--- src/rtl/dot_scan_controller.sv ---
// Frame-scan controller: walks row/col selects over a programmed rectangle,
// samples the dot sequencer once per dot and emits an on-time/dead-time drive pulse.
module dot_scan_controller #(
  parameter int MEM_LENGTH         = 48,
  parameter int MEM_ADDRESS_LENGTH = 6,
  parameter int TIMER_WIDTH        = 16
) (
  input  logic                          clock,
  input  logic                          reset,
  input  logic                          start,
  input  logic                          stop,
  input  logic                          loop_en,
  input  logic                          scan_mode,
  input  logic [MEM_ADDRESS_LENGTH-1:0] row_count,
  input  logic [MEM_ADDRESS_LENGTH-1:0] col_count,
  input  logic [TIMER_WIDTH-1:0]        on_time,
  input  logic [TIMER_WIDTH-1:0]        dead_time,
  input  logic                          firing_bit,
  input  logic                          firing_data,
  output logic [MEM_ADDRESS_LENGTH-1:0] row_select,
  output logic [MEM_ADDRESS_LENGTH-1:0] col_select,
  output logic                          row_col_select,
  output logic                          drive_en,
  output logic                          drive_data,
  output logic                          busy,
  output logic                          frame_done
);
  localparam int AW = MEM_ADDRESS_LENGTH;
  localparam int TW = TIMER_WIDTH;
  localparam logic [AW-1:0] MAX_CNT = AW'(MEM_LENGTH);
  localparam logic [AW-1:0] ONE_A   = AW'(1);
  localparam logic [TW-1:0] ONE_T   = TW'(1);
  localparam logic [TW-1:0] ZERO_T  = '0;

  typedef enum logic [1:0] {IDLE, SETTLE, FIRE, DEAD} state_t;

  state_t        state_q, state_d;
  logic [AW-1:0] row_q, row_d, col_q, col_d;
  logic [AW-1:0] rows_q, rows_d, cols_q, cols_d;
  logic [TW-1:0] tmr_q, tmr_d, on_q, on_d, dead_q, dead_d;
  logic          bit_q, bit_d, data_q, data_d;
  logic          loop_q, loop_d, mode_q, mode_d;
  logic          drive_en_q, drive_data_q, busy_q, frame_done_q, rcs_q;
  logic          adv, last_d, fin_d, done_d;

  always_comb begin
    state_d = state_q;
    row_d   = row_q;
    col_d   = col_q;
    rows_d  = rows_q;
    cols_d  = cols_q;
    tmr_d   = tmr_q;
    on_d    = on_q;
    dead_d  = dead_q;
    bit_d   = bit_q;
    data_d  = data_q;
    loop_d  = loop_q;
    mode_d  = mode_q;
    adv     = 1'b0;

    case (state_q)
      IDLE: begin
        if (start && row_count != '0 && col_count != '0) begin
          rows_d  = (row_count > MAX_CNT) ? MAX_CNT : row_count;
          cols_d  = (col_count > MAX_CNT) ? MAX_CNT : col_count;
          on_d    = on_time;
          dead_d  = dead_time;
          loop_d  = loop_en;
          mode_d  = scan_mode;
          row_d   = '0;
          col_d   = '0;
          state_d = SETTLE;
        end
      end
      SETTLE: begin
        bit_d  = firing_bit;
        data_d = firing_data;
        if (on_q != ZERO_T) begin
          state_d = FIRE;
          tmr_d   = on_q;
        end else if (dead_q != ZERO_T) begin
          state_d = DEAD;
          tmr_d   = dead_q;
        end else begin
          adv = 1'b1;
        end
      end
      FIRE: begin
        if (tmr_q > ONE_T) begin
          tmr_d = tmr_q - ONE_T;
        end else if (dead_q != ZERO_T) begin
          state_d = DEAD;
          tmr_d   = dead_q;
        end else begin
          adv = 1'b1;
        end
      end
      DEAD: begin
        if (tmr_q > ONE_T) tmr_d = tmr_q - ONE_T;
        else               adv   = 1'b1;
      end
      default: state_d = IDLE;
    endcase

    // Advance to the next dot; the next SETTLE starts directly, no extra state.
    if (adv) begin
      tmr_d = '0;
      if (col_q == cols_q - ONE_A) begin
        col_d = '0;
        if (row_q == rows_q - ONE_A) begin
          row_d   = '0;
          state_d = loop_q ? SETTLE : IDLE;
        end else begin
          row_d   = row_q + ONE_A;
          state_d = SETTLE;
        end
      end else begin
        col_d   = col_q + ONE_A;
        state_d = SETTLE;
      end
    end

    if (stop) begin
      state_d = IDLE;
      row_d   = '0;
      col_d   = '0;
      tmr_d   = '0;
      bit_d   = 1'b0;
      data_d  = 1'b0;
    end

    // frame_done marks the final cycle of the final dot of the upcoming state.
    last_d = (row_d == rows_d - ONE_A) && (col_d == cols_d - ONE_A);
    fin_d  = ((state_d == SETTLE) && on_d == ZERO_T && dead_d == ZERO_T) ||
             ((state_d == FIRE) && tmr_d == ONE_T && dead_d == ZERO_T) ||
             ((state_d == DEAD) && tmr_d == ONE_T);
    done_d = (state_d != IDLE) && last_d && fin_d;
  end

  always_ff @(posedge clock) begin
    if (reset) begin
      state_q      <= IDLE;
      row_q        <= '0;
      col_q        <= '0;
      rows_q       <= '0;
      cols_q       <= '0;
      tmr_q        <= '0;
      on_q         <= '0;
      dead_q       <= '0;
      bit_q        <= 1'b0;
      data_q       <= 1'b0;
      loop_q       <= 1'b0;
      mode_q       <= 1'b0;
      drive_en_q   <= 1'b0;
      drive_data_q <= 1'b0;
      busy_q       <= 1'b0;
      frame_done_q <= 1'b0;
      rcs_q        <= 1'b0;
    end else begin
      state_q      <= state_d;
      row_q        <= row_d;
      col_q        <= col_d;
      rows_q       <= rows_d;
      cols_q       <= cols_d;
      tmr_q        <= tmr_d;
      on_q         <= on_d;
      dead_q       <= dead_d;
      bit_q        <= bit_d;
      data_q       <= data_d;
      loop_q       <= loop_d;
      mode_q       <= mode_d;
      drive_en_q   <= (state_d == FIRE) && bit_d;
      drive_data_q <= (state_d == FIRE) && data_d;
      busy_q       <= (state_d != IDLE);
      frame_done_q <= done_d;
      rcs_q        <= (state_d != IDLE) && mode_d;
    end
  end

  assign row_select     = row_q;
  assign col_select     = col_q;
  assign row_col_select = rcs_q;
  assign drive_en       = drive_en_q;
  assign drive_data     = drive_data_q;
  assign busy           = busy_q;
  assign frame_done     = frame_done_q;

endmodule
--- config.mk ---
export PLATFORM = asap7
export DESIGN_NAME = dot_scan_controller
export DESIGN_NICKNAME = d
export VERILOG_FILES = /design/src/rtl/dot_scan_controller.sv
export SDC_FILE = /design/constraint.sdc
export NUM_CORES = 1
export LEC_CHECK = 0
export BUFFER_PORTS_ARGS = -buffer_cell BUFx2_ASAP7_75t_R
export CAP_MARGIN = 20
export CORE_UTILIZATION = 45
export CORNER = WC
export DETAILED_ROUTE_END_ITERATION = 8
export PLACE_DENSITY = 0.68
export REMOVE_ABC_BUFFERS = 1
export SLEW_MARGIN = 20
export SYNTH_ARGS = -nofsm -noshare
export SYNTH_HDL_FRONTEND = slang
export SYNTH_SLANG_ARGS = --single-unit
--- constraint.sdc ---
# times in ps, capacitances in fF
create_clock -name clock -period 640 [get_ports clock]
set_input_delay 32 -clock clock [delete_from_list [all_inputs] [get_ports clock]]
set_output_delay 32 -clock clock [all_outputs]
set_load 0.5 [all_outputs]
# Word level (Yosys, flattened, before mapping)
# Index checks and enable logic that the tools add are counted.
[totals]
input_bits = 52
output_inout_bits = 17
wordCells = 111
reg_bits = 83
[classes]
magnitude_cmp = 3
n_reduce_logical = 24
eq_ne = 11
muxes = 49
addsub = 7
[ops]
columns = ["op", "count"]
rows = [
  ["two-way mux 16 bit", 10],
  ["two-way mux 6 bit", 17],
  ["case mux 16 bit (3 select lines)", 1],
  ["zero test 16 bit", 2],
  ["nonzero test 16 bit", 2],
  ["equality test 6 bit", 4],
  ["subtractor 6 x 1 -> 6 bit, second input constant", 4],
  ["equality test 16 x 1 -> 1 bit, second input constant", 1],
  ["> comparator 16 x 1 -> 1 bit, second input constant", 1],
  ["subtractor 16 x 1 -> 16 bit, second input constant", 1],
  ["two-way mux 2 bit", 7],
  ["logical AND 1 bit", 13],
  ["adder 6 x 1 -> 6 bit, second input constant", 2],
  ["> comparator 6 bit, second input constant", 2],
  ["two-way mux 1 bit", 12],
  ["nonzero test 6 bit", 2],
  ["equality test 2 bit, second input constant", 4],
  ["case mux 2 bit (3 select lines)", 1],
  ["equality test 2 x 1 -> 1 bit, second input constant", 2],
  ["case mux 1 bit (3 select lines)", 1],
  ["zero test 2 bit", 1],
  ["logical OR 1 bit", 2],
  ["AND reduction 2 bit", 1],
  ["nonzero test 2 bit", 1],
]

# Longest topological paths before layout
# Gate-level depths: netlist (run 1).
[logic_depth]
word_depth = 13
depth_mapped = 13
mapped_depth_nobuf = 10

# Worst setup path before layout (run 1)
# OpenSTA, ideal clock, no wires.
[synth_timing]
path_kind = "register to register"
startpoint = "register tmr_q[4]"
endpoint = "register frame_done_q (netlist: frame_done)"
required_time_ps = 610.1
path_slack_ps = -40.5
setup_time_ps = 29.9
arrival_ps = 650.5
synth_period_minus_slack_ps = 680.5
path_stages_with_launch = 12
n_path_buf = 1
cell_sequence = "DFFHQNx1 -> AND4x2 -> BUFx6f -> AND2x4 -> AND4x2 -> AOI21x1 -> OR5x1 -> OA211x2 -> XOR2x2 -> OR2x2 -> AND4x1 -> AND5x2"
[synth_via]
elab_chain_len = 11
elab_cells_between_ends = 37
classes_between = "1 x add/sub; 1 x order compare; 6 x eq/ne; 18 x mux; 11 x reduce/logical"
[synth_lines]
columns = ["element", "line", "text"]
rows = [
  ["start: declaration", "40", "logic [TW-1:0] tmr_q, tmr_d, on_q, on_d, dead_q, dead_d;"],
  ["start signal: assignment", "165", "tmr_q <= tmr_d;"],
  ["subtractor 16 x 1 -> 16 bit (tied with other cells)", "90, 99", ""],
  ["two-way mux 16 bit (tied with other cells)", "99", "if (tmr_q > ONE_T) tmr_d = tmr_q - ONE_T;"],
  ["case mux 16 bit (3 select lines) (tied with other cells)", "61", "case (state_q)"],
  ["two-way mux 16 bit or two-way mux 2 bit (tied branches)", "106", "if (adv) begin"],
  ["two-way mux 16 bit or two-way mux 2 bit (tied branches)", "123", "if (stop) begin"],
  ["equality test 16 x 1 -> 1 bit (tied with other cells)", "135, 136", ""],
  ["logical AND 1 bit, on equally long branches (2 in series)", "135, 134", ""],
  ["logical OR 1 bit", "134", "fin_d = ((state_d == SETTLE) && on_d == ZERO_T && dead_d == ZERO_T) ||"],
  ["logical OR 1 bit", "135", "((state_d == FIRE) && tmr_d == ONE_T && dead_d == ZERO_T) ||"],
  ["logical AND 1 bit *", "137", "done_d = (state_d != IDLE) && last_d && fin_d;"],
  ["end signal: assignment", "175", "frame_done_q <= done_d;"],
  ["end: declaration", "43", "logic drive_en_q, drive_data_q, busy_q, frame_done_q, rcs_q;"],
]
# Mark *: on every way between the ends. The rest lies on a longest branch, timed or not.
# A chain may end at the register's enable or synchronous reset.

# Worst setup path after layout (run 1)
# Ends and elaborated chain as after synthesis.

==> impl_results.md, run 1 <==
* PD cells at 3048 nW/um^2
* Global-route usage over all layers at 10.00%
* Run status: finished, violations left
* Core ar. at 183.0 sq um
* Worst path bufs/invs at 1
* CP max stage delay at 87 ps
* Layout Nets at 922
* Max Cap Viol at 0
* Async S/R FF share, synth at 0%
* Final setup violating endpoints at 1
* Hold slack at 6.412 ps
* Via count at 6,982
* Comb pwr share at 34.8%
* Global-route wire length before repair at 3169 um
* Startpoint types: flop
* Worst Clk Skew at 7.362 ps
* P&R area growth vs syn at 22.61%
* Die area at 244.2 sq um
* Final min period at 653.3 ps
* Most used cell, CP: AND4x1
* Synth Instances at 674
* Sequential cell fraction of total power at 42.4%
* RSZ-0062 raised after global routing: yes
* Later-pin clock latency in the skew report at 95 ps
* H-tree levels at 3
* Grt ovf at 0
* Headroom to the max-slew limit at 34.75%
* Actual slew at the worst max-slew pin at 208.8 ps
* Die H at 15.63 um
* Io pins at 69
* TritonCTS clock tree: built
* Port Buffers at 68
* Reg2reg path depth at 11
* Wirelength per Cell at 2.060 um
* Clock Sinks at 83
* CTS Buf Count at 9
* Number of synthesis warnings at 1
* Hold crit path type: in -> reg
* Post-place instance area at 95.76 sq um
* CP arrival at 727 ps
* Clock root cell: BUFx4
* Switching share of power at 29.33%
* Clock transition at the registers of the reported paths at 38 ps
* Final hold vios at 0
* Worst VDD drop at 0.001229 V
* Sequential fraction of the synthesis area at 28.96%
* Top_reg_cell synth: DFFHQNx1
* Post-Syn Area at 83.57 sq um
* Kind of end point of the critical path: flop
* Leakage at 1.318 uW
* DRC at 0
* Setup WS pre-CTS at -18.30 ps
* Vias in the first global route at 6,554
* #FFs+latches synth at 83
* Final GP Congestion at 0.6354
* Final Util at 56.00%
* Worst EP required at 714 ps
* Largest net degree at the start of global routing at 41
* Failing checks: negative setup slack
* Design Area, Final at 102.5 sq um
* Diodes inserted at 0
* Post-synthesis cell type count at 44
* Clock Power Share at 22.8%
* Max Fclk at 1531 MHz
* Layout cell share with drive strength beyond 1 at 50.86%
* DRT Pass-1 Iters at 4
* Initial Util at 45.67%
* Final period utilization at 102.1%
* CP delay by family, top: simple AND/OR/NAND/NOR gates
* CP Cell Sequence: AND4x2, BUFx6f, AND4x1, XNOR2x2, AOI221x1, AND4x1, AND4x1, AND5x1, OA21x2, AND5x1, AND5x2
* Number of core rows at 50
* Setup CP Type: reg -> reg
* Slowest-stage cell, CP: DFFHQNx1
* Final setup margin at -13.30 ps
* Slew Viols, Final at 0
* Routed Antenna Nets at 0
* 1st-iter DRT viols at 118
* CTS max path bufs at 2
* Final WL at 2004 um
* P_sw at 91.60 uW
* Critical path depth at 11
* DR vias/cell at 7.176
* HPWL after DPL at 1605 um
* Hold Path Stages at 4
* Internal power at 219.4 uW
* Die W at 15.63 um
* Max FO, Critical Path at 6
* Number of fill cells at 933
* Synth Area per Inst at 0.1240 sq um
## power by group through the flow
stage,clock network [uW],registers (uW),logic [uW]
CTS,72.0,133,106
global placement,0,137,99.3
finish,71.2,133,109
detailed placement,0,137,100
global route,76.0,133,113
floorplan,0,139,70.7
## flip-flops by register name (all words and copies together) (netlist names)
| name | cells |
|---|---|
| rows_q | 6 |
| bit_q | 1 |
| data_q | 1 |
| mode_q | 1 |
| tmr_q | 16 |
| drive_data | 1 |
| row_select | 6 |
| frame_done | 1 |
| cols_q | 6 |
| dead_q | 16 |
| busy | 1 |
| col_select | 6 |
| row_col_select | 1 |
| loop_q | 1 |
| state_q | 2 |
| on_q | 16 |
| drive_en | 1 |
## what timing repair did
action | 4_1_cts | 5_1_grt
pin swaps | 25 | 19
resized for setup | 10 | 6
setup buffers | 11 | 10
endpoints found under the setup margin | 1 | 1
hold endpoints to repair | 40 | 0
hold buffers | 40 | 0
gates cloned | 0 | 0
## tightest hold or removal path: stages
cell and delay, ps:
BUFx2 27, NOR2x1 16, AO21x1 32, NOR2x1 18
## cells in the mapped netlist (8+ instances only)
library cell,number,area [sq um]
AO21x1,50,4.374
OR4x1,15,1.531
XNOR2x2,22,3.528
OR3x1,23,2.012
OA21x2,16,1.633
AND3x1,22,1.925
AND2x2,26,2.274
INVx1,47,2.056
AOI21x1,13,1.516
OAI21x1,13,1.516
NOR2x1,45,3.937
BUFx2,64,4.666
DFFHQNx1,83,24.20
OR2x2,12,1.050
OA211x2,47,5.482
NAND2x1,50,4.374
AND4x2,8,0.9331
AND4x1,28,2.858
XOR2x2,15,2.406
## path summary, 6_finish.rpt
| check | from | endpoint | slack (ps) |
|---|---|---|---|
| worst max-delay path | tmr_q[4]$_SDFF_PP0_ | frame_done$_SDFF_PP0_ | -13 |
| worst min-delay path | row_count[4] | rows_q[4]$_SDFF_PP0_ | 6 |
| worst max register to register | tmr_q[4]$_SDFF_PP0_ | frame_done$_SDFF_PP0_ | -13 |
| worst min register to register | rows_q[5]$_SDFF_PP0_ | rows_q[5]$_SDFF_PP0_ | 113 |
## cells in the final DEF, fill, tap and decap left out, types with 6 or more instances in the layout
cell type and count:
AND2x2 26, AO32x1 6, OR2x2 12, AOI21x1 13
AND4x1 27, DFFHQNx1 83, OR4x1 15, AND3x1 22
OAI21x1 13, AO21x1 49, OR3x1 23, NAND2x1 48
XOR2x2 15, BUFx3 12, NOR2x1 44, BUFx4 9
OA21x2 16, INVx1 47, XNOR2x2 22, BUFx6f 9
OA211x2 47, BUFx2 236, NAND3x1 6, AND4x2 9
## cell families (layout without fill, tap and decap cells)
family	after synthesis	in the layout	share of synthesized area [%]
compound gates	177	177	24.56
xor+xnor	38	38	7.310
buf+inv	121	320	9.264
flops	83	83	28.96
simple gates	255	255	29.90
## stage by stage
step | total power (uW) | std cells | TNS (ps)
finish | 312.3 | 973 | -13.30
global route | 321.7 | 973 | -24.38
CTS | 310.3 | 963 | -10.66
detailed placement | 237.4 | 898 | -18.30
global placement | 236.4 | 898 | -11.34
floorplan | 209.6 | 601 | -782.5
## routing by layer
layer | wire length, um | global-route usage, % | share of wire, %
M5 | 54 | 2.896 | 2.7
M2 | 719 | 21.58 | 36
M6 | 0 | 0 | 0
M7 | 0 | 0 | 0
M4 | 184 | 2.109 | 9.2
M3 | 1045 | 21.66 | 52
## cell type report
cell class	count	area, sq um	area share [%]
Clock buffer	13	1.473	1.437
Inverter	48	2.114	2.063
Clock inverter	1	0.07290	0.07114
Tap cell	100	2.916	2.846
Timing Repair Buffer	258	19.68	19.21
Sequential cell	83	24.20	23.62
Multi-Input combinational cell	470	52.01	50.75
Power figures use the tool's default switching activity.
==> run 2: changes to the inputs <==
--- a/config.mk
+++ b/config.mk
@@ -5,12 +5,13 @@
 export SDC_FILE = /design/constraint.sdc
 export NUM_CORES = 1
 export LEC_CHECK = 0
+export ABC_AREA = 1
 export BUFFER_PORTS_ARGS = -buffer_cell BUFx2_ASAP7_75t_R
 export CAP_MARGIN = 20
 export CORE_UTILIZATION = 45
 export CORNER = WC
 export DETAILED_ROUTE_END_ITERATION = 8
-export PLACE_DENSITY = 0.68
+export PLACE_DENSITY = 0.67
 export REMOVE_ABC_BUFFERS = 1
 export SLEW_MARGIN = 20
 export SYNTH_ARGS = -nofsm -noshare
==> run 2 against run 1 <==
The flow now finishes without violations. Combinational power grew 10%. Count of clock-buffer cells in the layout shrank 1. Global-route usage is 0.56 points lower. Synthesized cell count grew 30%.
==> impl_results.md, run 2 <==
* Run status: finished, final reports clean
* Setup CP Type: reg -> reg
* Die W at 17.03 um
* HPWL after DPL at 1759 um
* #FFs+latches synth at 83
* CP arrival at 690 ps
* Vias in the first global route at 7,205
* Global-route wire length before repair at 3443 um
* Initial Util at 45.78%
* CTS max path bufs at 2
* Final GP Congestion at 0.6157
* Yosys top cell area share at 23.80%
* Global-route usage over all layers at 9.439%
* Actual slew at the worst max-slew pin at 193.7 ps
* Headroom to the max-slew limit at 39.48%
* Layout cell share with drive strength beyond 1 at 31.21%
* PD cells at 2856 nW/um^2
* Final Util at 52.83%
* CP Cell Sequence: NAND3x2, NOR2x2, AOI21x1, NAND2x1, NAND2x1, NAND2x1, NOR2x1, AND3x1, OAI21x1, XOR2x1, NOR2x1, NAND3x1, NOR2x1
* Final setup violating endpoints at 0
* Post-Syn Area at 101.7 sq um
* Async S/R FF share, synth at 0%
* Layout Nets at 1,098
* Sequential fraction of the synthesis area at 23.80%
* Multi-input logic area at 69.49 sq um
* Port Buffers at 68
* Final setup margin at 27.36 ps
* H-tree levels at 3
* DR vias/cell at 6.591
* Kind of end point of the critical path: flop
* P&R area growth vs syn at 15.40%
* Clock root cell: BUFx4
* Io pins at 69
* Synth Instances at 879
* Routed Antenna Nets at 0
* Count leader, synth: NOR2x1
* Wirelength per Cell at 1.875 um
* Die area at 290.1 sq um
* Diodes inserted at 0
* Synth Area per Inst at 0.1157 sq um
* Most instantiated cells after synthesis: NOR2x1, NAND2x1, OAI21x1, DFFHQNx1, INVx1
* Resize count post-CTS at 0
* Number of synthesis warnings at 1
* Most frequent cells in the layout: BUFx2, NOR2x1, NAND2x1
* Slowest-stage cell, CP: DFFHQNx1
* CP delay by family, top: simple AND/OR/NAND/NOR gates
* Die H at 17.03 um
* Post-synthesis cell type count at 35
* Startpoint types: flop
* Number of fill cells at 1,250
* Max Fclk at 1632 MHz
* DRT Pass-1 Iters at 6
* RSZ-0062 raised after global routing: no
* Commonest non-fill, non-tap cell in the layout: BUFx2
* Worst Clk Skew at 9.243 ps
* CP max stage delay at 128 ps
* Hold crit path type: in -> reg
* Final WL at 2177 um
* Clock transition at the registers of the reported paths at 42 ps
* Clock Sinks at 83
* Worst VDD drop at 0.001304 V
* Number of core rows at 55
* Largest net degree at the start of global routing at 41
* Max FO, Critical Path at 6
* Biggest regs: dead_q: 16 flops, on_q: 16 flops, tmr_q: 16 flops
* Final hold vios at 0
* TritonCTS clock tree: built
* Top cells by area in the synthesized netlist: DFFHQNx1, NOR2x1, OAI21x1
* Core ar. at 222.1 sq um
* Top_reg_cell synth: DFFHQNx1
* Worst EP required at 718 ps
* Setup WS pre-CTS at 28.93 ps
* Final period utilization at 95.72%
* Via count at 7,652
* Later-pin clock latency in the skew report at 99 ps
* Leakage at 1.405 uW
* Slew Viols, Final at 0
* DRC at 0
* 1st-iter DRT viols at 121
* Final min period at 612.6 ps
* Grt ovf at 0
* Synth area leader: DFFHQNx1
* Worst path bufs/invs at 0
* Max Cap Viol at 0
* CTS Buf Count at 9
* Register area at 24.20 sq um
-- run 2: cell types whose count changed after synthesis, moves of 28 or more --
| cell | delta |
|---|---|
| OAI21x1 | +102 |
| BUFx2 | -46 |
| AOI21x1 | +28 |
| INVx1 | +36 |
| NAND2x1 | +88 |
| OA211x2 | -44 |
| NOR2x1 | +117 |
-- run 2: worst paths after layout --
path	from	to	slack (ps)	cells after the start
min	row_count[5]	rows_q[5]$_SDFF_PP0_	4	3
min reg2reg	on_q[12]$_SDFF_PP0_	on_q[12]$_SDFF_PP0_	112	3
max reg2reg	cols_q[1]$_SDFF_PP0_	frame_done$_SDFF_PP0_	27	13
max	cols_q[1]$_SDFF_PP0_	frame_done$_SDFF_PP0_	27	13
-- run 2: logic make-up (layout without fill, tap and decap cells) --
kind of cell	Yosys count	after routing	synth area share, %
compound gates	236	236	26.38
xor+xnor	24	24	3.814
buf+inv	130	302	7.871
simple gates	406	406	38.14
flops	83	83	23.80
-- run 2: worst min-delay path, delay by kind of cell --
family	cells	cell delay (ps)
AO/OA/AOI/OAI	1	37
buffers and inverters	1	28
AND/OR/NAND/NOR	1	30
-- run 2: stage by stage --
stage          cells  power [uW]  hold WS [ps]  instance area [sq um]  setup TNS [ps]
2_1_floorplan    839       230.3         26.94                  97.76           -1363
3_3_place_gp    1075       254.2         73.91                  110.4               0
3_5_place_dp    1075       254.4         73.79                  110.4               0
4_1_cts         1161       336.0         3.710                  117.4               0
5_1_grt         1161       346.4         1.178                  117.4               0
6_report        1161       335.1         4.387                  117.4               0
-- run 2: cell type report --
class                           instances  share of cell area [%]
Multi-Input combinational cell        666                   59.21
Sequential cell                        83                   20.62
Timing Repair Buffer                  196                   12.42
Inverter                               90                   3.466
Tap cell                              110                   2.733
Clock buffer                           12                   1.230
Clock inverter                          4                  0.3106
-- run 2: repair_timing --
action	4_1_cts	5_1_grt
endpoints found under the hold margin	46	0
setup buffers	0	0
hold buffers	70	0
-- run 2: report_power, final --
part / internal (uW) / switching (uW)
clock: 35.1 / 45.0
sequential: 128 / 6.63
combinational: 49.4 / 69.4
total: 213 / 121
-- run 2: metal layers --
metal | track usage, % | up-vias | routed length (um)
M1 | - | 3154 | -
M2 | 21.30 | 4111 | 845
M3 | 20.22 | 333 | 1119
M4 | 1.630 | 54 | 152
M5 | 2.497 | 0 | 60
M6 | 0 | 0 | 0
M7 | 0 | - | 0
==> run 3: changes to the inputs <==
--- a/config.mk
+++ b/config.mk
@@ -11,7 +11,7 @@
 export CORE_UTILIZATION = 45
 export CORNER = WC
 export DETAILED_ROUTE_END_ITERATION = 8
-export PLACE_DENSITY = 0.67
+export PLACE_DENSITY = 0.72
 export REMOVE_ABC_BUFFERS = 1
 export SLEW_MARGIN = 20
 export SYNTH_ARGS = -nofsm -noshare
==> run 3 against run 2 <==
Routed wire length down 0.92%. Critical path depth increased by 2. Global-route usage fell by 0.066 points. Total power decreased by 2.3%. Sequential power about the same. First-iteration DRC count shrank 24%. Die area unchanged. Clock skew is 2.2 ps lower. Count of clock-buffer cells in the layout is the same. Hold slack improved by 3.0 ps. Cell count fell by 1.4%. Via count shrank 0.94%. Critical path type unchanged.
==> impl_results.md, run 3 (same netlist as run 2, synthesis figures left out) <==
* Run status: finished, final reports clean
* Layout cell share with drive strength beyond 1 at 30.14%
* CP max stage delay at 112 ps
* Number of core rows at 55
* Via count at 7,580
* Worst EP required at 716 ps
* Register area at 24.20 sq um
* Setup CP Type: reg -> reg
* Post-place instance area at 109.5 sq um
* Clock Sinks at 83
* DRT Pass-1 Iters at 4
* PD cells at 2818 nW/um^2
* Final period utilization at 95.71%
* Vias in the first global route at 7,236
* Design Area, Final at 116.1 sq um
* Kind of end point of the critical path: flop
* Leakage at 1.384 uW
* Commonest non-fill, non-tap cell in the layout: BUFx2
* R2R Setup Slk at 27 ps
* Max FO, Critical Path at 5
* Final Util at 52.28%
* Io pins at 69
* DR vias/cell at 6.620
* Inst Count DP at 1,061
* Most used cell, CP: NOR2x1
* Final setup violating endpoints at 0
* Postcts setup bufs at 0
* CP delay by family, top: simple AND/OR/NAND/NOR gates
* Wirelength per Cell at 1.884 um
* CP arrival at 688 ps
* Later-pin clock latency in the skew report at 96 ps
* Most frequent cells in the layout: BUFx2, NOR2x1, NAND2x1
* Resize count post-CTS at 0
* Largest net degree at the start of global routing at 35
* Biggest regs: dead_q: 16 flops, on_q: 16 flops, tmr_q: 16 flops
* Final min period at 612.6 ps
* TritonCTS clock tree: built
* DRC at 0
* Die H at 17.03 um
* Final WL at 2157 um
* Grt ovf at 0
* P&R area growth vs syn at 14.19%
* Worst Clk Skew at 7.072 ps
* Headroom to the max-slew limit at 32.15%
* Actual slew at the worst max-slew pin at 217.1 ps
* CTS max path bufs at 2
* Startpoint types: flop
* RSZ-0062 raised after global routing: no
* Hold slack at 7.381 ps
* Final hold vios at 0
* Number of fill cells at 1,208
* H-tree levels at 3
* Cts hold-fix bufs at 69
* Final GP Congestion at 0.6222
* Multi-input logic area at 69.49 sq um
* CTS Buf Count at 9
* Routed Antenna Nets at 0
* Port Buffers at 68
* Slowest-stage cell, CP: DFFHQNx1
* CP Cell Sequence: NAND2x2, NOR2x1, NAND2x1, NOR2x2, INVx1, OAI21x1, BUFx2, NOR2x1, AND2x2, OAI21x1, XOR2x2, NAND2x1, NOR2x1, NAND3x1, NOR2x1
* Global-route usage over all layers at 9.374%
* Finished Layout Cells at 1,145
* Clock root cell: BUFx4
* Worst path bufs/invs at 2
* Max Cap Viol at 0
* Worst VDD drop at 0.001069 V
* Layout Nets at 1,083
* Diodes inserted at 0
* Initial Util at 45.78%
* Slew Viols, Final at 0
* Die W at 17.03 um
* Global-route wire length before repair at 3468 um
* Tot Pwr at 327.3 uW
* Hold crit path type: in -> reg
* 1st-iter DRT viols at 92
* HPWL after DPL at 1723 um
* Clock transition at the registers of the reported paths at 40 ps
* Core ar. at 222.1 sq um
* Die area at 290.1 sq um
* Max Fclk at 1632 MHz
==> run 3: cell types whose count changed in the layout (fill, tap and decap cells not counted) <==
cell,change
BUFx5,-1
BUFx6f,+2
INVx5,-1
BUFx2,-15
BUFx10,-1
==> run 3: power breakdown <==
group | leakage, uW | switching (uW) | internal (uW) | total, uW
Combinational | 1.14 | 68.3 | 48.6 | 118
Sequential | 0.222 | 7.42 | 128 | 136
Clock | 0.0262 | 43.0 | 30.3 | 73.4
Total | 1.38 | 119 | 207 | 327
==> run 3: final cells by class <==
cell class | instances | share of cell area [%]
clock buffers | 12 | 1.130
clock inverters | 3 | 0.2260
inverters | 90 | 3.503
multi-input cells | 666 | 59.84
flip-flops and latches | 83 | 20.84
well taps | 110 | 2.762
repair buffers | 181 | 11.70
==> run 3: layer usage <==
layer | vias up | part of all wire [%] | track usage [%] | wire [um]
M5 | 2 | 2.6 | 2.057 | 56
M7 | - | 0 | 0 | 0
M4 | 55 | 7.1 | 1.972 | 154
M2 | 4082 | 39 | 21.11 | 832
M1 | 3124 | - | - | -
M3 | 317 | 52 | 20.12 | 1114
M6 | 0 | 0 | 0 | 0
==> run 3: stage by stage <==
stage	setup TNS (ps)	setup slack, ps
floorplan	-1363	-193.0
global placement	0	41.86
detailed placement	0	36.96
CTS	0	31.85
global route	0	0.4990
finish	0	27.44
==> run 3: tightest hold or removal path: cells and delay by family <==
kind	cells	cell delay, ps
compound gates	1	37
simple gates	1	30
buf+inv	1	29
==> run 3: final timing paths <==
path,to,depth (start not counted),from
worst min-delay path,rows_q[5]$_SDFF_PP0_,3,row_count[5]
worst max-delay path,frame_done$_SDFF_PP0_,15,tmr_q[4]$_SDFF_PP0_
worst min register to register,on_q[9]$_SDFF_PP0_,3,on_q[9]$_SDFF_PP0_
worst max register to register,frame_done$_SDFF_PP0_,15,tmr_q[4]$_SDFF_PP0_
